The PDK used here is IHP SG13G2 with a modified .lib file: the timing, capacitance and power values were changed, while the .lef, .gds and wire RC files are unchanged. All results below are for the modified .lib, and differ from what the original PDK gives.

===== config.mk =====
export PLATFORM = ihp-sg13g2
export DESIGN_NAME = oam_dma_ctrl
export DESIGN_NICKNAME = d
export VERILOG_FILES = /design/src/rtl/oam_dma_ctrl.sv
export SDC_FILE = /design/constraint.sdc
export NUM_CORES = 1
export LEC_CHECK = 0
export BUFFER_PORTS_ARGS = -buffer_cell sg13g2_buf_4
export CAP_MARGIN = 10
export CORE_MARGIN = 22
export CORE_UTILIZATION = 54
export DETAILED_ROUTE_END_ITERATION = 8
export LIB_FILES = /design/modified/sg13g2_stdcell_typ_1p20V_25C.lib
export PLACE_DENSITY = 0.85
export SLEW_MARGIN = 20
export SYNTH_ARGS = -nofsm -noshare
export SYNTH_HDL_FRONTEND = slang
export SYNTH_SLANG_ARGS = --single-unit

===== constraint.sdc =====
create_clock -name clk -period 1.35 [get_ports clk]
set_clock_uncertainty 0.05 [all_clocks]
set_input_delay 0.0675 -clock clk [delete_from_list [all_inputs] [get_ports clk]]
set_output_delay 0.0675 -clock clk [all_outputs]
set_load 0.005 [all_outputs]

===== src/rtl/oam_dma_ctrl.sv =====
// Sprite DMA sequencer for the $4014 register: halts the CPU and copies LEN bytes of a CPU page
// into OAM. Optional status outputs (dma_count, dma_done) are built when OAM_DMA_STATUS_EN is set.
module oam_dma_ctrl #(
    parameter logic [15:0] DMA_REG_ADDR = 16'h4014,
    parameter int unsigned LEN          = 256
) (
    input  logic        clk,
    input  logic        reset,
    input  logic        cpu_ce,
    input  logic [15:0] cpu_addr,
    input  logic        cpu_we,
    input  logic [7:0]  cpu_wdata,
    input  logic        cpu_rw,
    output logic        cpu_rdy,
    output logic        dma_active,
    output logic [15:0] mem_addr,
    output logic        mem_rd,
    input  logic [7:0]  mem_rdata,
    output logic [7:0]  oam_data,
`ifdef OAM_DMA_STATUS_EN
    output logic [8:0]  dma_count,
    output logic        dma_done,
`endif
    output logic        oam_we
);

    typedef enum logic [2:0] {StIdle, StHalt, StAlign, StRead, StWrite, StDone} state_t;

    localparam logic [8:0] LastCount = 9'(LEN - 1);

    state_t      state_q, state_d;
    logic        parity_q, parity_d;
    logic [7:0]  page_q, page_d;
    logic [8:0]  count_q, count_d;
    logic        cpu_rdy_q, cpu_rdy_d;
    logic        dma_active_q, dma_active_d;
    logic [15:0] mem_addr_q, mem_addr_d;
    logic        mem_rd_q, mem_rd_d;
    logic [7:0]  oam_data_q, oam_data_d;
    logic        oam_we_q, oam_we_d;
`ifdef OAM_DMA_STATUS_EN
    logic        dma_done_q, dma_done_d;
`endif

    always_comb begin
        state_d      = state_q;
        parity_d     = parity_q ^ cpu_ce;
        page_d       = page_q;
        count_d      = count_q;
        cpu_rdy_d    = cpu_rdy_q;
        dma_active_d = dma_active_q;
        mem_addr_d   = mem_addr_q;
        mem_rd_d     = mem_rd_q;
        oam_data_d   = oam_data_q;
        oam_we_d     = 1'b0;
`ifdef OAM_DMA_STATUS_EN
        dma_done_d   = 1'b0;
`endif
        unique case (state_q)
            StIdle: begin
                if (cpu_ce && cpu_we && (cpu_addr == DMA_REG_ADDR)) begin
                    page_d    = cpu_wdata;
                    count_d   = 9'd0;
                    cpu_rdy_d = 1'b0;
                    state_d   = StHalt;
                end
            end
            StHalt: begin
                // CPU write cycles cannot be halted; wait for its stalled read.
                if (cpu_ce && cpu_rw) begin
                    dma_active_d = 1'b1;
                    state_d      = StAlign;
                end
            end
            StAlign: begin
                // Leave only when the next CPU cycle is a get cycle.
                if (cpu_ce && parity_q) begin
                    mem_rd_d   = 1'b1;
                    mem_addr_d = {page_q, count_q[7:0]};
                    state_d    = StRead;
                end
            end
            StRead: begin
                if (cpu_ce) begin
                    oam_data_d = mem_rdata;
                    mem_rd_d   = 1'b0;
                    state_d    = StWrite;
                end
            end
            StWrite: begin
                if (cpu_ce) begin
                    oam_we_d = 1'b1;
                    count_d  = count_q + 9'd1;
                    if (count_q == LastCount) begin
`ifdef OAM_DMA_STATUS_EN
                        dma_done_d = 1'b1;
`endif
                        state_d = StDone;
                    end else begin
                        mem_rd_d   = 1'b1;
                        mem_addr_d = {page_q, count_d[7:0]};
                        state_d    = StRead;
                    end
                end
            end
            StDone: begin
                cpu_rdy_d    = 1'b1;
                dma_active_d = 1'b0;
                state_d      = StIdle;
            end
            default: state_d = StIdle;
        endcase
    end

    always_ff @(posedge clk or posedge reset) begin
        if (reset) begin
            state_q      <= StIdle;
            parity_q     <= 1'b0;
            page_q       <= 8'd0;
            count_q      <= 9'd0;
            cpu_rdy_q    <= 1'b1;
            dma_active_q <= 1'b0;
            mem_addr_q   <= 16'd0;
            mem_rd_q     <= 1'b0;
            oam_data_q   <= 8'd0;
            oam_we_q     <= 1'b0;
`ifdef OAM_DMA_STATUS_EN
            dma_done_q   <= 1'b0;
`endif
        end else begin
            state_q      <= state_d;
            parity_q     <= parity_d;
            page_q       <= page_d;
            count_q      <= count_d;
            cpu_rdy_q    <= cpu_rdy_d;
            dma_active_q <= dma_active_d;
            mem_addr_q   <= mem_addr_d;
            mem_rd_q     <= mem_rd_d;
            oam_data_q   <= oam_data_d;
            oam_we_q     <= oam_we_d;
`ifdef OAM_DMA_STATUS_EN
            dma_done_q   <= dma_done_d;
`endif
        end
    end

    assign cpu_rdy    = cpu_rdy_q;
    assign dma_active = dma_active_q;
    assign mem_addr   = mem_addr_q;
    assign mem_rd     = mem_rd_q;
    assign oam_data   = oam_data_q;
    assign oam_we     = oam_we_q;
`ifdef OAM_DMA_STATUS_EN
    assign dma_count  = count_q;
    assign dma_done   = dma_done_q;
`endif

endmodule

===== ihp-sg13g2_excerpts/config.mk =====
# Excerpt of ihp-sg13g2/config.mk
# A value set with ?= is a default, which the design's own settings replace.
export DONT_USE_CELLS += \
sg13g2_lgcp_1 \
sg13g2_sighold \
sg13g2_slgcp_1 \
sg13g2_dfrbp_2
export IO_PLACER_V ?= Metal2
export IO_PLACER_H ?= Metal3
export MIN_ROUTING_LAYER    ?= Metal2
export MAX_ROUTING_LAYER    ?= Metal5

===== ihp-sg13g2_excerpts/tech.lef =====
# Excerpt of ihp-sg13g2/lef/sg13g2_tech.lef
LAYER Metal2
  TYPE ROUTING ;
  DIRECTION VERTICAL ;
  PITCH 0.48 ;
  WIDTH 0.20 ;
END Metal2
LAYER Metal3
  TYPE ROUTING ;
  DIRECTION HORIZONTAL ;
  PITCH 0.42 ;
  WIDTH 0.20 ;
END Metal3
LAYER Metal4
  TYPE ROUTING ;
  DIRECTION VERTICAL ;
  PITCH 0.48 ;
  WIDTH 0.20 ;
END Metal4
LAYER Metal5
  TYPE ROUTING ;
  DIRECTION HORIZONTAL ;
  PITCH 0.42 ;
  WIDTH 0.20 ;
END Metal5
# Excerpt of ihp-sg13g2/lef/sg13g2_stdcell.lef
SITE CoreSite
  CLASS CORE ;
  SIZE 0.48 BY 3.78 ;
END CoreSite

===== ihp-sg13g2_excerpts/setRC.tcl =====
# Excerpt of ihp-sg13g2/setRC.tcl
# Resistance in kohm and capacitance in pF, per um of wire. Final timing uses extracted values instead.
set_layer_rc -layer Metal2 -resistance 2.53519E-03 -capacitance 1.69121E-04
set_layer_rc -layer Metal3 -resistance 1.54329E-03 -capacitance 1.82832E-04
set_layer_rc -layer Metal4 -resistance 6.31424E-04 -capacitance 1.66454E-04
set_layer_rc -layer Metal5 -resistance 6.84051E-04 -capacitance 8.57431E-05
set_wire_rc -signal -resistance 2.07259E-03 -capacitance 1.73072E-04
set_wire_rc -clock -resistance 2.48603E-03 -capacitance 1.44812E-04

===== ihp-sg13g2_excerpts/modified/cells.lib =====
/* Modified .lib (not the original IHP SG13G2 values) */
/* Excerpt of the modified library that the flow read. Cells: for some kinds of gate, the type with
   the most instances after synthesis (run 1). Some cells of the worst setup path after synthesis
   (run 1) are included. Delay tables are given for some arcs of that path, cut to the rows and
   columns near its slews and loads. Where several tables fit an arc's edges, the slowest sets its
   delay; tables that set no delay on this path are left out. The other tables are samples, cut to
   their first index points. Other cells, attributes and tables are omitted. */
/* /design/modified/sg13g2_stdcell_typ_1p20V_25C.lib (modified) */
library (sg13g2_stdcell_typ_1p20V_25C) {
  delay_model : table_lookup;
  capacitive_load_unit (1,pf);
  leakage_power_unit : "1pW";
  time_unit : "1ns";
  voltage_unit : "1V";
  input_threshold_pct_fall : 50;
  input_threshold_pct_rise : 50;
  nom_voltage : 1.2;
  output_threshold_pct_fall : 50;
  output_threshold_pct_rise : 50;
  slew_lower_threshold_pct_fall : 20;
  slew_lower_threshold_pct_rise : 20;
  slew_upper_threshold_pct_fall : 80;
  slew_upper_threshold_pct_rise : 80;
  power_lut_template (POWER_7x7ds1) {
    variable_1 : input_transition_time;
    variable_2 : total_output_net_capacitance;
  }
  lu_table_template (TIMING_DELAY_7x7ds1) {
    variable_1 : input_net_transition;
    variable_2 : total_output_net_capacitance;
  }
  power_lut_template (passive_POWER_7x1ds1) {
    variable_1 : input_transition_time;
  }
  cell (sg13g2_a21oi_1) {
    area : 9.072;
    cell_leakage_power : 145.386;
    pin (Y) {
      direction : "output";
      function : "!((A1*A2)+B1)";
      timing () {
        related_pin : "A1";
        timing_sense : negative_unate;
        timing_type : combinational;
        cell_rise (TIMING_DELAY_7x7ds1) {
          index_1 ("0.0186, 0.0966");
          index_2 ("0.001, 0.0234");
          values ( \
            "0.041281, 0.157259", \
            "0.0639301, 0.185823" \
          );
        }
      }
    }
    pin (A1) {
      direction : "input";
      capacitance : 0.00226044;
      rise_capacitance : 0.00223944;
      fall_capacitance : 0.00228144;
    }
    pin (A2) {
      direction : "input";
      capacitance : 0.00228712;
      rise_capacitance : 0.00232187;
      fall_capacitance : 0.00225237;
    }
    pin (B1) {
      direction : "input";
      capacitance : 0.00215872;
      rise_capacitance : 0.0022116;
      fall_capacitance : 0.00210584;
    }
  }
  cell (sg13g2_and3_1) {
    area : 12.7008;
    cell_leakage_power : 197.994;
    pin (X) {
      direction : "output";
      function : "(A*B*C)";
    }
    pin (A) {
      direction : "input";
      capacitance : 0.00205393;
      rise_capacitance : 0.00204817;
      fall_capacitance : 0.00205969;
    }
    pin (B) {
      direction : "input";
      capacitance : 0.00203667;
      rise_capacitance : 0.00207079;
      fall_capacitance : 0.00200255;
    }
    pin (C) {
      direction : "input";
      capacitance : 0.00204321;
      rise_capacitance : 0.00208705;
      fall_capacitance : 0.00199936;
    }
  }
  cell (sg13g2_and4_1) {
    area : 14.5152;
    pin (X) {
      direction : "output";
      function : "(A*B*C*D)";
      timing () {
        related_pin : "A";
        timing_sense : positive_unate;
        timing_type : combinational;
        cell_rise (TIMING_DELAY_7x7ds1) {
          index_1 ("0.0186, 0.0966");
          index_2 ("0.001, 0.0234");
          values ( \
            "0.0955777, 0.165186", \
            "0.120842, 0.191027" \
          );
        }
      }
    }
    pin (A) {
      direction : "input";
      capacitance : 0.00191951;
      rise_capacitance : 0.00190868;
      fall_capacitance : 0.00193034;
    }
    pin (B) {
      direction : "input";
      capacitance : 0.00202159;
      rise_capacitance : 0.00204951;
      fall_capacitance : 0.00199366;
    }
    pin (C) {
      direction : "input";
      capacitance : 0.00201786;
      rise_capacitance : 0.00205333;
      fall_capacitance : 0.0019824;
    }
    pin (D) {
      direction : "input";
      capacitance : 0.00202431;
      rise_capacitance : 0.00206742;
      fall_capacitance : 0.0019812;
    }
  }
  cell (sg13g2_buf_1) {
    area : 7.2576;
    cell_leakage_power : 146.722;
    pin (X) {
      direction : "output";
      function : "A";
      timing () {
        related_pin : "A";
        timing_sense : positive_unate;
        timing_type : combinational;
        cell_rise (TIMING_DELAY_7x7ds1) {
          index_1 ("0.0186, 0.0966, 0.174");
          index_2 ("0.001, 0.0234, 0.039");
          values ( \
            "0.0323056, 0.0749548, 0.103279", \
            "0.0539333, 0.0969982, 0.125369", \
            "0.0674622, 0.111006, 0.139323" \
          );
        }
      }
    }
    pin (A) {
      direction : "input";
      capacitance : 0.00172018;
      rise_capacitance : 0.00174247;
      fall_capacitance : 0.00169788;
    }
  }
  cell (sg13g2_dfrbpq_1) {
    area : 48.9888;
    cell_leakage_power : 495.201;
    pin (Q) {
      direction : "output";
      function : "IQ";
      timing () {
        related_pin : "CLK";
        timing_sense : non_unate;
        timing_type : rising_edge;
        cell_rise (TIMING_DELAY_7x7ds1) {
          index_1 ("0.0186, 0.0966");
          index_2 ("0.001, 0.0234");
          values ( \
            "0.142244, 0.201616", \
            "0.176434, 0.236329" \
          );
        }
      }
    }
    pin (CLK) {
      direction : "input";
      capacitance : 0.00285277;
      rise_capacitance : 0.00305843;
      fall_capacitance : 0.00261283;
      internal_power () {
        rise_power (passive_POWER_7x1ds1) {
          index_1 ("0.0186, 0.0966, 0.174");
          values ( \
            "0.0109363, 0.0105539, 0.01058" \
          );
        }
      }
    }
    pin (D) {
      direction : "input";
      capacitance : 0.00146221;
      rise_capacitance : 0.00145182;
      fall_capacitance : 0.00147261;
    }
    pin (RESET_B) {
      direction : "input";
      capacitance : 0.00523926;
      rise_capacitance : 0.00524949;
      fall_capacitance : 0.00523073;
    }
    ff (IQ,IQN) {
      clear : "RESET_B'";
      clocked_on : "CLK";
      next_state : "D";
    }
  }
  cell (sg13g2_inv_1) {
    area : 5.4432;
    cell_leakage_power : 88.2045;
    pin (Y) {
      direction : "output";
      function : "!(A)";
      timing () {
        related_pin : "A";
        timing_sense : negative_unate;
        timing_type : combinational;
        cell_rise (TIMING_DELAY_7x7ds1) {
          index_1 ("0.0186, 0.0966, 0.174");
          index_2 ("0.001, 0.0234");
          values ( \
            "0.0141896, 0.0585789", \
            "0.027485, 0.0878915", \
            "0.0341269, 0.111111" \
          );
        }
      }
    }
    pin (A) {
      direction : "input";
      capacitance : 0.00263805;
      rise_capacitance : 0.00268566;
      fall_capacitance : 0.00259045;
    }
  }
  cell (sg13g2_mux2_1) {
    area : 18.144;
    cell_leakage_power : 426.166;
    pin (X) {
      direction : "output";
      function : "(!S*A0)+(S*A1)";
      timing () {
        related_pin : "S";
        timing_sense : negative_unate;
        timing_type : combinational;
        when : "(A0 * !A1)";
        cell_fall (TIMING_DELAY_7x7ds1) {
          index_1 ("0.0186, 0.0966");
          index_2 ("0.001, 0.0234");
          values ( \
            "0.1095, 0.1617", \
            "0.135874, 0.188018" \
          );
        }
      }
      internal_power () {
        related_pin : "S";
        rise_power (POWER_7x7ds1) {
          index_1 ("0.0186, 0.0966, 0.174");
          index_2 ("0.001, 0.0234, 0.039");
          values ( \
            "0.00726142, 0.0075659, 0.0075879", \
            "0.00718834, 0.00747738, 0.0075241", \
            "0.00716338, 0.00739578, 0.00744506" \
          );
        }
      }
    }
    pin (A0) {
      direction : "input";
      capacitance : 0.00247469;
      rise_capacitance : 0.00251248;
      fall_capacitance : 0.00243689;
    }
    pin (A1) {
      direction : "input";
      capacitance : 0.0025673;
      rise_capacitance : 0.00260494;
      fall_capacitance : 0.00252966;
    }
    pin (S) {
      direction : "input";
      capacitance : 0.00449478;
      rise_capacitance : 0.00453597;
      fall_capacitance : 0.00445359;
    }
  }
  cell (sg13g2_nand2_1) {
    area : 7.2576;
    cell_leakage_power : 104.807;
    pin (Y) {
      direction : "output";
      function : "!(A*B)";
    }
    pin (A) {
      direction : "input";
      capacitance : 0.00300137;
      rise_capacitance : 0.00304475;
      fall_capacitance : 0.00295799;
    }
    pin (B) {
      direction : "input";
      capacitance : 0.00309724;
      rise_capacitance : 0.00321987;
      fall_capacitance : 0.00297461;
    }
  }
  cell (sg13g2_nand4_1) {
    area : 10.8864;
    pin (Y) {
      direction : "output";
      function : "!(A*B*C*D)";
      timing () {
        related_pin : "C";
        timing_sense : negative_unate;
        timing_type : combinational;
        cell_fall (TIMING_DELAY_7x7ds1) {
          index_1 ("0.0186, 0.0966");
          index_2 ("0.001, 0.0234");
          values ( \
            "0.0625599, 0.20312", \
            "0.0828236, 0.226811" \
          );
        }
      }
    }
    pin (A) {
      direction : "input";
      capacitance : 0.00298587;
      rise_capacitance : 0.00301857;
      fall_capacitance : 0.00295316;
    }
    pin (B) {
      direction : "input";
      capacitance : 0.00313075;
      rise_capacitance : 0.00323126;
      fall_capacitance : 0.00303024;
    }
    pin (C) {
      direction : "input";
      capacitance : 0.00315023;
      rise_capacitance : 0.00326396;
      fall_capacitance : 0.00303651;
    }
    pin (D) {
      direction : "input";
      capacitance : 0.00311931;
      rise_capacitance : 0.00324612;
      fall_capacitance : 0.00299252;
    }
  }
  cell (sg13g2_nor2_1) {
    area : 7.2576;
    cell_leakage_power : 127.702;
    pin (Y) {
      direction : "output";
      function : "!(A+B)";
      timing () {
        related_pin : "A";
        timing_sense : negative_unate;
        timing_type : combinational;
        cell_rise (TIMING_DELAY_7x7ds1) {
          index_1 ("0.0186, 0.0966");
          index_2 ("0.001, 0.0234, 0.039");
          values ( \
            "0.0352362, 0.14525, 0.220665", \
            "0.0551129, 0.171394, 0.247062" \
          );
        }
      }
      internal_power () {
        related_pin : "B";
        rise_power (POWER_7x7ds1) {
          index_1 ("0.0186, 0.0966");
          index_2 ("0.001, 0.0234, 0.039");
          values ( \
            "0.00171762, 0.00203889, 0.00204082", \
            "0.00165348, 0.00184412, 0.00187143" \
          );
        }
      }
    }
    pin (A) {
      direction : "input";
      capacitance : 0.00325353;
      rise_capacitance : 0.00322303;
      fall_capacitance : 0.00328402;
    }
    pin (B) {
      direction : "input";
      capacitance : 0.00312339;
      rise_capacitance : 0.00320226;
      fall_capacitance : 0.00304451;
    }
  }
  cell (sg13g2_o21ai_1) {
    area : 9.072;
    cell_leakage_power : 208.956;
    pin (Y) {
      direction : "output";
      function : "!((A1+A2)*B1)";
      timing () {
        related_pin : "A2";
        timing_sense : negative_unate;
        timing_type : combinational;
        cell_rise (TIMING_DELAY_7x7ds1) {
          index_1 ("0.0966, 0.174, 0.3294");
          index_2 ("0.001, 0.0234");
          values ( \
            "0.0501015, 0.143635", \
            "0.0618689, 0.163473", \
            "0.0788458, 0.20035" \
          );
        }
      }
    }
    pin (A1) {
      direction : "input";
      capacitance : 0.00337155;
      rise_capacitance : 0.00346418;
      fall_capacitance : 0.00327892;
    }
    pin (A2) {
      direction : "input";
      capacitance : 0.0033406;
      rise_capacitance : 0.00352754;
      fall_capacitance : 0.00315366;
    }
    pin (B1) {
      direction : "input";
      capacitance : 0.00320963;
      rise_capacitance : 0.00329962;
      fall_capacitance : 0.00311964;
    }
  }
  cell (sg13g2_or2_1) {
    area : 9.072;
    cell_leakage_power : 179.236;
    pin (X) {
      direction : "output";
      function : "(A+B)";
      timing () {
        related_pin : "A";
        timing_sense : positive_unate;
        timing_type : combinational;
        cell_rise (TIMING_DELAY_7x7ds1) {
          index_1 ("0.0186, 0.0966, 0.174");
          index_2 ("0.001, 0.0234, 0.039");
          values ( \
            "0.055803, 0.121118, 0.164116", \
            "0.0925951, 0.158428, 0.201479", \
            "0.116322, 0.183015, 0.226026" \
          );
        }
      }
    }
    pin (A) {
      direction : "input";
      capacitance : 0.00234531;
      rise_capacitance : 0.00233634;
      fall_capacitance : 0.00235428;
    }
    pin (B) {
      direction : "input";
      capacitance : 0.00218226;
      rise_capacitance : 0.00223151;
      fall_capacitance : 0.00213301;
    }
  }
  cell (sg13g2_xnor2_1) {
    area : 14.5152;
    cell_leakage_power : 192.819;
    pin (Y) {
      direction : "output";
      function : "!(A^B)";
      timing () {
        related_pin : "A";
        timing_sense : non_unate;
        timing_type : combinational;
        cell_rise (TIMING_DELAY_7x7ds1) {
          index_1 ("0.0186, 0.0966, 0.174");
          index_2 ("0.001, 0.0234, 0.039");
          values ( \
            "0.041341, 0.141675, 0.210024", \
            "0.0622727, 0.166123, 0.234748", \
            "0.0752759, 0.187239, 0.256457" \
          );
        }
      }
    }
    pin (A) {
      direction : "input";
      capacitance : 0.00432878;
      rise_capacitance : 0.00435433;
      fall_capacitance : 0.00430322;
    }
    pin (B) {
      direction : "input";
      capacitance : 0.003918;
      rise_capacitance : 0.0039344;
      fall_capacitance : 0.0039016;
    }
  }
}

(results with the modified .lib)
After elaboration in Yosys (flattened, before gate mapping)
Cells that the tools add are included.
{ "totals": {"reg_bits": 49, "latch_bits": 0, "mem_bits_rw": 0, "mem_bits_ro": 0, "input_bits": 37, "out_inout_bits": 28, "wordCells": 68, "memories": 0} }
{ "op_classes": {"add_sub_neg": 1, "multipliers": 0, "n_div": 0, "order_cmp": 0, "n_eq_ne": 13, "shift": 0, "mux": 25, "bitwise": 1, "n_reduce_logical": 18} }
{ "op_table": {"columns": ["operator", "n"], "rows": [
  ["$mux 16", 3],
  ["$pmux 16 s2", 1],
  ["$mux 3", 6],
  ["$mux 9", 2],
  ["$pmux 9 s2", 1],
  ["$eq 16x15->1 const B", 1],
  ["$pmux 3 s5", 1],
  ["$ne 2x2->1 const B", 6],
  ["$reduce_and 5->1", 2],
  ["$add 9x1->9 const B", 1],
  ["$eq 9x8->1 const B", 1],
  ["$mux 1", 8],
  ["$reduce_and 2->1", 4],
  ["$reduce_bool 2->1", 4],
  ["$eq 3x2->1 const B", 2],
  ["$eq 3x3->1 const B", 2],
  ["$logic_and 1x1->1", 4],
  ["$pmux 1 s2", 2],
  ["$reduce_and 4->1", 1],
  ["$eq 3x1->1 const B", 1],
  ["$logic_not 3->1", 1],
  ["$pmux 1 s3", 1],
  ["$reduce_and 3->1", 1],
  ["$reduce_bool 3->1", 1],
  ["$xor 1x1->1", 1]
]} }

Depth between registers and ports, before layout
Gate-level depths: netlist (run 1).
{ "depth": {"word_depth": 4, "ltp_mapped": 8, "mapped_depth_nobuf": 5} }

Least setup slack after synthesis (run 1)
Ideal clock, no wire load.
{ "synth_path": {"path_kind": "reg2reg", "startpoint": "register count_q[0]", "endpoint": "register mem_addr_q[0] (netlist: mem_addr[0])", "setup_ps": 109, "arrival_time_ps": 913, "required_time_ps": 1191, "setup_slack_ps": 278, "stages_incl_launch_ff": 9, "n_path_buf": 4, "synth_period_minus_slack_ps": 1072, "path_cell_list": "dfrbpq_1 -> buf_1 -> and4_1 -> buf_1 -> nand4_1 -> o21ai_1 -> buf_1 -> buf_2 -> mux2_1"} }
{ "synth_via": {"elab_chain_len": 4, "word_cells_on_any_way": 8, "classes_between": "add/sub (1); eq/ne (2); mux (4); reduce/logical (1)"} }
{ "synth_rtl": {"columns": ["element", "line_no", "source"], "rows": [
  ["from (decl)", "34", "logic [8:0] count_q, count_d;"],
  ["from (signal assigned)", "134", "count_q <= count_d;"],
  ["$add 9x1->9", "93", "count_d = count_q + 9'd1;"],
  ["$mux 16", "94", "if (count_q == LastCount) begin"],
  ["$mux 16", "91", "if (cpu_ce) begin"],
  ["$pmux 16 s2", "59", "unique case (state_q)"],
  ["to (signal assigned)", "137", "mem_addr_q <= mem_addr_d;"],
  ["to (decl)", "37", "logic [15:0] mem_addr_q, mem_addr_d;"]
]} }
Several ways; a longest one is shown, not always the timed one. The select of a mux whose other input is x is not followed.
A chain may end at the register's enable or synchronous reset.

Final worst setup path (run 1)
{ "layout_path": {"startpoint": "register count_q[2]", "endpoint": "register mem_addr_q[15] (netlist: mem_addr[15])"} }
{ "layout_via": {"elab_chain_len": 3} }
{ "layout_rtl": {"columns": ["element", "line_no"], "rows": [
  ["$eq 9x8->1", "94"],
  ["$ne 2x2->1 (no source line)", null],
  ["$reduce_and 4->1 (no source line)", null]
]} }
No other way between the ends.

The excerpt's cells in the synthesized netlist (run 1)
{ "synth_cells_by_type": {"columns": ["lib_cell", "n", "total_area_um2"], "rows": [
  ["dfrbpq_1", 49, 2400.5],
  ["mux2_1", 26, 471.7],
  ["nor2_1", 16, 116.1],
  ["o21ai_1", 12, 108.9],
  ["nand2_1", 12, 87.1],
  ["a21oi_1", 11, 99.8],
  ["buf_1", 8, 58.1],
  ["xnor2_1", 7, 101.6],
  ["inv_1", 6, 32.7],
  ["nand4_1", 5, 54.4],
  ["and3_1", 3, 38.1],
  ["or2_1", 3, 27.2],
  ["and4_1", 1, 14.5],
  ["types not in the excerpt (16)", 63, 794.6],
  ["all cells", 222, 4405.3]
]} }

Cell delays on the worst setup path before layout (run 1)
Ideal clock, no wire load.
{ "synth_path_start": {"path_kind": "reg2reg", "launch_clk_at_ns": 0.0000} }
{ "synth_arcs": {"columns": ["lib_cell", "arc", "edges", "input_transition_ns", "output_load_pF", "cell_delay_ns"], "rows": [
  ["dfrbpq_1", "CLK->Q", "rise->rise", 0.0000, 0.0017, 0.1360],
  ["buf_1", "A->X", "rise->rise", 0.0182, 0.0285, 0.0842],
  ["and4_1", "A->X", "rise->rise", 0.0808, 0.0017, 0.1180],
  ["buf_1", "A->X", "rise->rise", 0.0291, 0.0182, 0.0681],
  ["nand4_1", "C->Y", "rise->fall", 0.0541, 0.0102, 0.1302],
  ["o21ai_1", "A2->Y", "fall->rise", 0.1212, 0.0017, 0.0570],
  ["buf_1", "A->X", "rise->rise", 0.0401, 0.0292, 0.0916],
  ["buf_2", "A->X", "rise->rise", 0.0827, 0.0454, 0.1012],
  ["mux2_1", "S->X", "rise->fall", 0.0661, 0.0015, 0.1267]
]} }
{ "synth_path_end": {"arrival_time_ns": 0.9131, "required_time_ns": 1.1913, "setup_slack_ns": 0.2783} }

(results with the modified .lib)
==> results of run 1 <==
## cells by family after synthesis
| logic type | Yosys count | synth area share |
|---|---|---|
| simple gates | 74 | 0.157 |
| flops | 49 | 0.545 |
| compound gates | 33 | 0.0754 |
| buf+inv | 22 | 0.0457 |
| xor+xnor | 9 | 0.0297 |
| mux | 35 | 0.148 |
## power breakdown
part	switching [W]	total, W	internal (W)
logic	0.000499	0.00115	0.000655
registers	0.000222	0.00275	0.00253
clock network	0.000319	0.000734	0.000416
total	0.00104	0.00464	0.00360
## worst max-delay path by stage
stage               slack, ns                       end  cells past startpoint                    from
CTS                      0.23  mem_addr[15]$_DFFE_PP0P_                      5  count_q[1]$_DFFE_PP0P_
floorplan                0.28   mem_addr[0]$_DFFE_PP0P_                      8  count_q[0]$_DFFE_PP0P_
finish                   0.22  mem_addr[15]$_DFFE_PP0P_                      5  count_q[2]$_DFFE_PP0P_
global route             0.16  mem_addr[15]$_DFFE_PP0P_                      5  count_q[1]$_DFFE_PP0P_
detailed placement       0.25   mem_addr[8]$_DFFE_PP0P_                      5  count_q[2]$_DFFE_PP0P_
global placement         0.26   mem_addr[6]$_DFFE_PP0P_                      5  count_q[1]$_DFFE_PP0P_
## through the flow
step	hold slack (ns)	setup slack, ns	util	std cells	instance area [um2]
after global placement	0.165	0.263	0.678	291	5320
after floorplan	0.125	0.278	-	222	4410
final	0.0311	0.223	0.707	307	5550
after detailed placement	0.170	0.253	0.678	291	5320
after global routing	0.0199	0.156	0.707	307	5550
after CTS	0.0269	0.228	0.707	307	5550
## state kept, by name (all words and copies together) (netlist names)
name,cells
state_q,3
dma_active,1
page_q,8
parity_q,1
mem_addr,16
mem_rd,1
count_q,9
cpu_rdy,1
oam_we,1
oam_data,8
## cell type report
class	instances	area, um2
inverters	6	32.7
flip-flops and latches	49	2400
clock buffers	16	232
multi-input cells	151	1800
fillers	352	2300
repair buffers	85	1080
## cells in the mapped netlist
library cell	instances
nand2b_1	6
buf_1	8
nand2_1	12
and4_1	1
or2_1	3
nand3b_1	3
a22oi_1	2
and2_1	3
nand4_1	5
nor2_1	16
or3_1	1
mux2_2	9
nor2b_1	9
mux2_1	26
nor4_1	1
dfrbpq_1	49
xnor2_1	7
nor3_1	3
nor2_2	1
xor2_1	2
a21oi_1	11
buf_2	1
inv_1	6
nor4_2	2
buf_4	7
a21o_1	8
nand3_1	5
o21ai_1	12
and3_1	3
## routing by layer
metal,share of wire,vias to the layer above
Metal3,0.40,27
Metal4,0.020,0
Metal2,0.58,810
Metal1,-,968
Metal5,0,-
==> results.json, run 1 <==
{
  "ys_ff_latch": 49,
  "n_tap_cell": 0,
  "cpPeakStageDelay_ns": 0.23,
  "status": "completed",
  "use_metal2": 0.188,
  "cp.required_ns": 1.33,
  "cts_buffer_depth": 2,
  "die_h_um": 134,
  "startpoint_type": "flip-flop",
  "finalMaxSlewViolations": 0,
  "powerDensity_nw_per_um2": 836,
  "num_vias": 1805,
  "core_area_um2": 7850,
  "wl_metal4_um": 173,
  "synth_cell_type_count": 29,
  "grt_pass1_vias": 1853,
  "diodes": 0,
  "start_util": 0.562,
  "wire_per_inst_um": 28.2,
  "syn_nets": 259,
  "grt_use_total": 0.0665,
  "antenna_found_initial": 0,
  "synth_cells": 222,
  "p_total_w": 0.00464,
  "ios": 65,
  "busiest_layer": "Metal2",
  "p_leak_nw": 197,
  "drc": 0,
  "hold_path_end": "oam_data[6]$_DFFE_PP0P_",
  "path_class": "reg -> reg",
  "fin_setup_tns_ns": 0,
  "timing.fmax_ghz": 0.888,
  "die_w_um": 134,
  "r2r-start": "count_q[2]$_DFFE_PP0P_",
  "firstDrtPassIters": 4,
  "fin_crit_ns": 1.13,
  "cp_slowest_cell": "dfrbpq_1",
  "drtIter0Drc": 91,
  "crit_fanout": 8,
  "max_cap_violations": 0,
  "drtAntennaViolNets": 0,
  "core.rowCount": 23,
  "r2r_cells": 5,
  "numCtsBuffers": 9,
  "ir_worst_vdd_mv": 9.48,
  "layout_common_cells": "buf_4, dfrbpq_1, mux2_1, buf_1, nor2_1",
  "die_area_um2": 18000,
  "min_path_cells": 2,
  "rsz0062_at_grt": "false",
  "path_cells": "and4_1 -> nand4_1 -> o21ai_1 -> buf_1 -> mux2_1",
  "final_common_cell": "buf_4",
  "tightest_slew_ns": 0.186,
  "hpwl_um": 6800,
  "cts_tree": "built",
  "relSlewSlack": 0.926,
  "cp_top_family": "simple AND/OR/NAND/NOR gates",
  "grt_start_max_net_pins": 9,
  "grt_pass1_wl_um": 13000,
  "finalHoldViolations": 0,
  "crit_arrival_ns": 1.10,
  "cts_setup_buffers": 0,
  "cts_hold_buf": 0,
  "endpoint_kind": "flip-flop",
  "nets": 339,
  "synth_top_area_share": 0.545,
  "hold_path.class": "in -> reg",
  "gr-total-overflow": 0,
  "synth_area_leaders": "dfrbpq_1, mux2_1, mux2_2, nor2_1, o21ai_1",
  "metal2_length_um": 5030,
  "cts_sinks": 49,
  "drv_fanout": 0,
  "hold_start": "mem_rdata[6]",
  "drt-total-wl_um": 8650,
  "min_period_over_period": 0.835,
  "ys_seq_area_frac": 0.545,
  "cts_resized": 0,
  "worst-path-buf-inv": 1,
  "post_route_cells_drive_above_1_share": 0.300,
  "synth_warnings": 1,
  "netlist_area_um2": 4410,
  "cts-root-buf": "buf_4",
  "clk_pin_slew_ns": 0.03,
  "setup_violations": 0,
  "portBuffers": 64,
  "dr_wl_metal3_um": 3440,
  "viasPerCell": 5.88,
  "place_congestion": 0.539,
  "syn_area_per_cell_um2": 19.8,
  "cts_htree_levels": 3,
  "syn_to_final_growth_pct": 26.0,
  "r2r_end": "mem_addr[15]$_DFFE_PP0P_",
  "clkLatencyLatePin_ns": 0.13,
  "yosys.area.top_type": "dfrbpq_1",
  "r2r_setup_slack_ns": 0.22,
  "metal3_usage": 0.0905,
  "use_metal4": 0
}
(Power assumes the default switching activity.)
==> inputs of run 2 (changes only) <==
==> constraint.sdc (replaced) <==
create_clock -name clk -period 1.16 [get_ports clk]
set_clock_uncertainty 0.05 [all_clocks]
set_input_delay 0.058 -clock clk [delete_from_list [all_inputs] [get_ports clk]]
set_output_delay 0.058 -clock clk [all_outputs]
set_load 0.005 [all_outputs]
(results with the modified .lib)
==> run 2 against run 1 <==
Effect of this change: via count is 4.5% higher; flip-flop and latch count stayed put; global-route usage is 0.31 points higher; sequential share of layout area is 0.72 points lower; hold slack worse by 0.011 ns; first-iteration DRC count is 82% higher; clock power is 16% higher; largest cell class unchanged; largest power group unchanged.
==> results.json, run 2 (synthesized netlist as in run 1, its figures left out) <==
{
  "status": "completed",
  "drtIter0Drc": 166,
  "core.rowCount": 23,
  "syn_to_final_growth_pct": 28.1,
  "hold_ws_ns": 0.0199,
  "cts_hold_buf": 0,
  "drv_fanout": 0,
  "grt_pass1_vias": 1964,
  "switching_share": 0.227,
  "p_total_w": 0.00548,
  "die_h_um": 134,
  "pwr-share-clk": 0.155,
  "ios": 65,
  "r2r_setup_slack_ns": 0.13,
  "r2r_cells": 5,
  "cts-root-buf": "buf_4",
  "endpoint_kind": "flip-flop",
  "p_seq_frac": 0.573,
  "tightest_slew_ns": 0.195,
  "p_int_w": 0.00423,
  "worstSetupStartpoint": "count_q[6]$_DFFE_PP0P_",
  "diodes": 0,
  "ir_worst_vdd_mv": 5.22,
  "cts_resized": 0,
  "finalHoldViolations": 0,
  "cts_buffer_depth": 2,
  "post_route_cells_drive_above_1_share": 0.301,
  "drt-total-wl_um": 8890,
  "hold_path.class": "in -> reg",
  "crit_arrival_ns": 1.01,
  "cp_slowest_cell": "dfrbpq_1",
  "cp.required_ns": 1.14,
  "rsz0062_at_grt": "false",
  "p_sw_w": 0.00124,
  "max_cap_violations": 0,
  "min_period_over_period": 0.892,
  "clkLatencyLatePin_ns": 0.14,
  "drc": 0,
  "final_common_cell": "buf_4",
  "antenna_found_initial": 0,
  "nets": 351,
  "p_leak_nw": 196,
  "fin_setup_tns_ns": 0,
  "hpwl_um": 7180,
  "cts_setup_buffers": 0,
  "largest_reg_flops": 16,
  "numCtsBuffers": 9,
  "n_tap_cell": 0,
  "cts_sinks": 49,
  "cts_tree": "built",
  "startpoint_type": "flip-flop",
  "cp_top_family": "simple AND/OR/NAND/NOR gates",
  "die_area_um2": 18000,
  "viasPerCell": 5.92,
  "place_congestion": 0.540,
  "num_vias": 1887,
  "relSlewSlack": 0.922,
  "worst-path-buf-inv": 1,
  "crit_fanout": 6,
  "drtAntennaViolNets": 0,
  "setup_violations": 0,
  "clk_pin_slew_ns": 0.03,
  "r2r-start": "count_q[6]$_DFFE_PP0P_",
  "die_w_um": 134,
  "critical_path_depth": 5,
  "powerDensity_nw_per_um2": 970,
  "cpPeakStageDelay_ns": 0.21,
  "wire_per_inst_um": 27.9,
  "timing.fmax_ghz": 0.966,
  "portBuffers": 64,
  "finalMaxSlewViolations": 0,
  "layout_common_cells": "buf_4, dfrbpq_1, buf_1, mux2_1, nor2_1",
  "grt_pass1_wl_um": 13700,
  "start_util": 0.562,
  "grt_start_max_net_pins": 9,
  "path_cells": "and3_1 -> nand4_1 -> o21ai_1 -> buf_2 -> mux2_1",
  "r2r_end": "mem_addr[15]$_DFFE_PP0P_",
  "fin_crit_ns": 1.03,
  "cts_htree_levels": 3,
  "gr-total-overflow": 0,
  "firstDrtPassIters": 4,
  "crit_path_end": "mem_addr[15]$_DFFE_PP0P_",
  "fin_util": 0.719,
  "path_class": "reg -> reg",
  "grt_use_total": 0.0697,
  "core_area_um2": 7850,
  "p_comb_frac": 0.272
}
-- run 2: changes by cell type in the layout (fill, tap and decap cells not counted), sizes merged --
cell / delta
buf: +12
-- run 2: layout make-up --
class,count,area (um2)
Sequential cell,49,2400
Inverter,6,32.7
Timing Repair Buffer,97,1180
Multi-Input combinational cell,151,1800
Fill cell,334,2200
Clock buffer,16,232
-- run 2: metrics by stage --
| stage | worst slack [ns] | std cells | instance area, um2 |
|---|---|---|---|
| after floorplan | 0.0883 | 222 | 4410 |
| after global placement | 0.164 | 303 | 5410 |
| after detailed placement | 0.135 | 303 | 5410 |
| after CTS | 0.118 | 319 | 5640 |
| after global routing | 0.0404 | 319 | 5640 |
| final | 0.125 | 319 | 5640 |
-- run 2: worst min path at each step --
stage | cells past startpoint | slack, ns | end | startpoint
after floorplan | 1 | 0.12 | oam_data[0]$_DFFE_PP0P_ | mem_rdata[0]
after global placement | 2 | 0.16 | oam_data[4]$_DFFE_PP0P_ | mem_rdata[4]
after detailed placement | 2 | 0.16 | oam_data[4]$_DFFE_PP0P_ | mem_rdata[4]
after CTS | 2 | 0.01 | oam_data[4]$_DFFE_PP0P_ | mem_rdata[4]
after global routing | 2 | 0.008 | oam_data[1]$_DFFE_PP0P_ | mem_rdata[1]
final | 2 | 0.02 | oam_data[4]$_DFFE_PP0P_ | mem_rdata[4]
-- run 2: power by group through the flow --
stage / logic [W] / clock network, W / registers, W
4_1_cts: 0.00150 / 0.000860 / 0.00314
5_1_grt: 0.00162 / 0.000918 / 0.00318
3_3_place_gp: 0.00144 / 0 / 0.00314
6_report: 0.00149 / 0.000848 / 0.00314
2_1_floorplan: 0.000873 / 0 / 0.00310
3_5_place_dp: 0.00148 / 0 / 0.00316
-- run 2: worst register-to-register path: stages, from the launching register on --
cell and delay (ns):
dfrbpq_1 0.21, and3_1 0.13, nand4_1 0.12, o21ai_1 0.18
buf_2 0.10, mux2_1 0.13
-- run 2: routing by layer --
metal	wire length (um)	track usage
Metal3	3590	0.0947
Metal5	2	0
Metal2	5100	0.196
Metal4	199	0.00133
==> inputs of run 3 (changes only) <==
--- a/config.mk
+++ b/config.mk
@@ -12,6 +12,7 @@
 export DETAILED_ROUTE_END_ITERATION = 8
 export LIB_FILES = /design/modified/sg13g2_stdcell_typ_1p20V_25C.lib
 export PLACE_DENSITY = 0.85
+export RECOVER_POWER = 25
 export SLEW_MARGIN = 20
 export SYNTH_ARGS = -nofsm -noshare
 export SYNTH_HDL_FRONTEND = slang
(results with the modified .lib)
==> run 3 against run 2 <==
Effect of this change: total power is 0.22% lower; global-route usage did not move; worst setup slack worse by 0.0033 ns; cell count unchanged; via count is 0.42% higher; cell area unchanged; non-clock buffer count unchanged; first-iteration DRC count down 4.8%.
==> results.json, run 3 (synthesized netlist as in run 1, its figures left out) <==
{
  "status": "completed",
  "num_vias": 1895,
  "ios": 65,
  "cp_top_family": "simple AND/OR/NAND/NOR gates",
  "crit_arrival_ns": 1.01,
  "fin_crit_ns": 1.04,
  "r2r_setup_slack_ns": 0.12,
  "drtAntennaViolNets": 0,
  "gr-total-overflow": 0,
  "p_leak_nw": 194,
  "clk_pin_slew_ns": 0.03,
  "n_tap_cell": 0,
  "switching_share": 0.227,
  "cts_sinks": 49,
  "pwr-share-clk": 0.155,
  "tightest_slew_ns": 0.198,
  "cts-root-buf": "buf_4",
  "worstSetupStartpoint": "count_q[6]$_DFFE_PP0P_",
  "path_cells": "and3_1 -> nand4_1 -> o21ai_1 -> buf_2 -> mux2_1",
  "powerDensity_nw_per_um2": 968,
  "cp_slowest_cell": "dfrbpq_1",
  "worst-path-buf-inv": 1,
  "cp.required_ns": 1.13,
  "antenna_found_initial": 0,
  "r2r_cells": 5,
  "wire_per_inst_um": 27.8,
  "grt_use_total": 0.0697,
  "top_layer": "Metal5",
  "min_period_over_period": 0.895,
  "place_ws_ns": 0.135,
  "rsz0062_at_grt": "false",
  "die_h_um": 134,
  "crit_fanout": 6,
  "final_common_cell": "buf_4",
  "portBuffers": 64,
  "path_class": "reg -> reg",
  "ir_worst_vdd_mv": 5.35,
  "numCtsBuffers": 9,
  "drt-total-wl_um": 8880,
  "hold_path.class": "in -> reg",
  "grt_pass1_wl_um": 13700,
  "timing.fmax_ghz": 0.963,
  "post_route_cells_drive_above_1_share": 0.285,
  "die_area_um2": 18000,
  "dr_wl_metal3_um": 3580,
  "die_w_um": 134,
  "p_comb_frac": 0.272,
  "p_int_w": 0.00423,
  "cpPeakStageDelay_ns": 0.21,
  "p_sw_w": 0.00124,
  "relSlewSlack": 0.921,
  "cts_resized": 0,
  "drv_fanout": 0,
  "core.rowCount": 23,
  "cts_htree_levels": 3,
  "worst_slack_ns": 0.122,
  "cts_setup_buffers": 0,
  "fin_setup_tns_ns": 0,
  "cts_tree": "built",
  "finalHoldViolations": 0,
  "drc": 0,
  "core_area_um2": 7850,
  "place_congestion": 0.540,
  "critical_path_depth": 5,
  "firstDrtPassIters": 4,
  "clkLatencyLatePin_ns": 0.13,
  "nets": 351,
  "grt_start_max_net_pins": 9,
  "syn_to_final_growth_pct": 28.1,
  "finalMaxSlewViolations": 0,
  "hpwl_um": 7180,
  "cts_buffer_depth": 2,
  "endpoint_kind": "flip-flop",
  "wl_metal4_um": 210,
  "layout_common_cells": "buf_4, dfrbpq_1, buf_1, mux2_1, nor2_1",
  "cts_hold_buf": 0,
  "crit_path_end": "mem_addr[15]$_DFFE_PP0P_",
  "r2r_end": "mem_addr[15]$_DFFE_PP0P_",
  "metal2_length_um": 5090,
  "start_util": 0.562,
  "grt_pass1_vias": 1964,
  "setup_violations": 0,
  "startpoint_type": "flip-flop",
  "p_seq_frac": 0.573,
  "r2r-start": "count_q[6]$_DFFE_PP0P_",
  "max_cap_violations": 0,
  "diodes": 0,
  "largest_reg_flops": 16,
  "viasPerCell": 5.94,
  "drtIter0Drc": 158
}
run 3: final cells by class:
class,instances,area [um2]
timing repair buffer,97,1180
inverter,6,32.7
fill,334,2200
multi-input combinational,151,1800
sequential,49,2400
clock buffer,16,232
run 3: routing by layer:
metal	vias to the layer above	GRT usage
Metal1	993	-
Metal2	857	0.196
Metal3	43	0.0947
Metal4	2	0.00133
Metal5	-	0
run 3: worst register-to-register path, stage delays in order, from the launching register on:
cell and delay (ns):
dfrbpq_1 0.21, and3_1 0.13, nand4_1 0.12, o21ai_1 0.18, buf_2 0.10, mux2_1 0.13
run 3: power groups by stage:
| stage | registers (W) | clock network, W | logic [W] |
|---|---|---|---|
| final | 0.00313 | 0.000848 | 0.00148 |
| after global routing | 0.00317 | 0.000918 | 0.00161 |
| after CTS | 0.00314 | 0.000860 | 0.00150 |
| after detailed placement | 0.00316 | 0 | 0.00148 |
| after global placement | 0.00314 | 0 | 0.00144 |
| after floorplan | 0.00310 | 0 | 0.000873 |
run 3: worst min path at each step:
stage,cells past startpoint,endpoint,start,slack (ns)
after floorplan,1,oam_data[0]$_DFFE_PP0P_,mem_rdata[0],0.12
after global placement,2,oam_data[4]$_DFFE_PP0P_,mem_rdata[4],0.16
after detailed placement,2,oam_data[4]$_DFFE_PP0P_,mem_rdata[4],0.16
after CTS,2,oam_data[4]$_DFFE_PP0P_,mem_rdata[4],0.01
after global routing,2,oam_data[1]$_DFFE_PP0P_,mem_rdata[1],0.008
final,2,oam_data[4]$_DFFE_PP0P_,mem_rdata[4],0.02
run 3: metrics by stage:
step	instance area [um2]	total power [W]	util	hold WS [ns]	cells
2_1_floorplan	4410	0.00397	-	0.115	222
3_3_place_gp	5410	0.00457	0.690	0.157	303
3_5_place_dp	5410	0.00465	0.690	0.158	303
4_1_cts	5640	0.00550	0.719	0.0148	319
5_1_grt	5640	0.00570	0.719	0.00819	319
6_report	5640	0.00546	0.719	0.0212	319
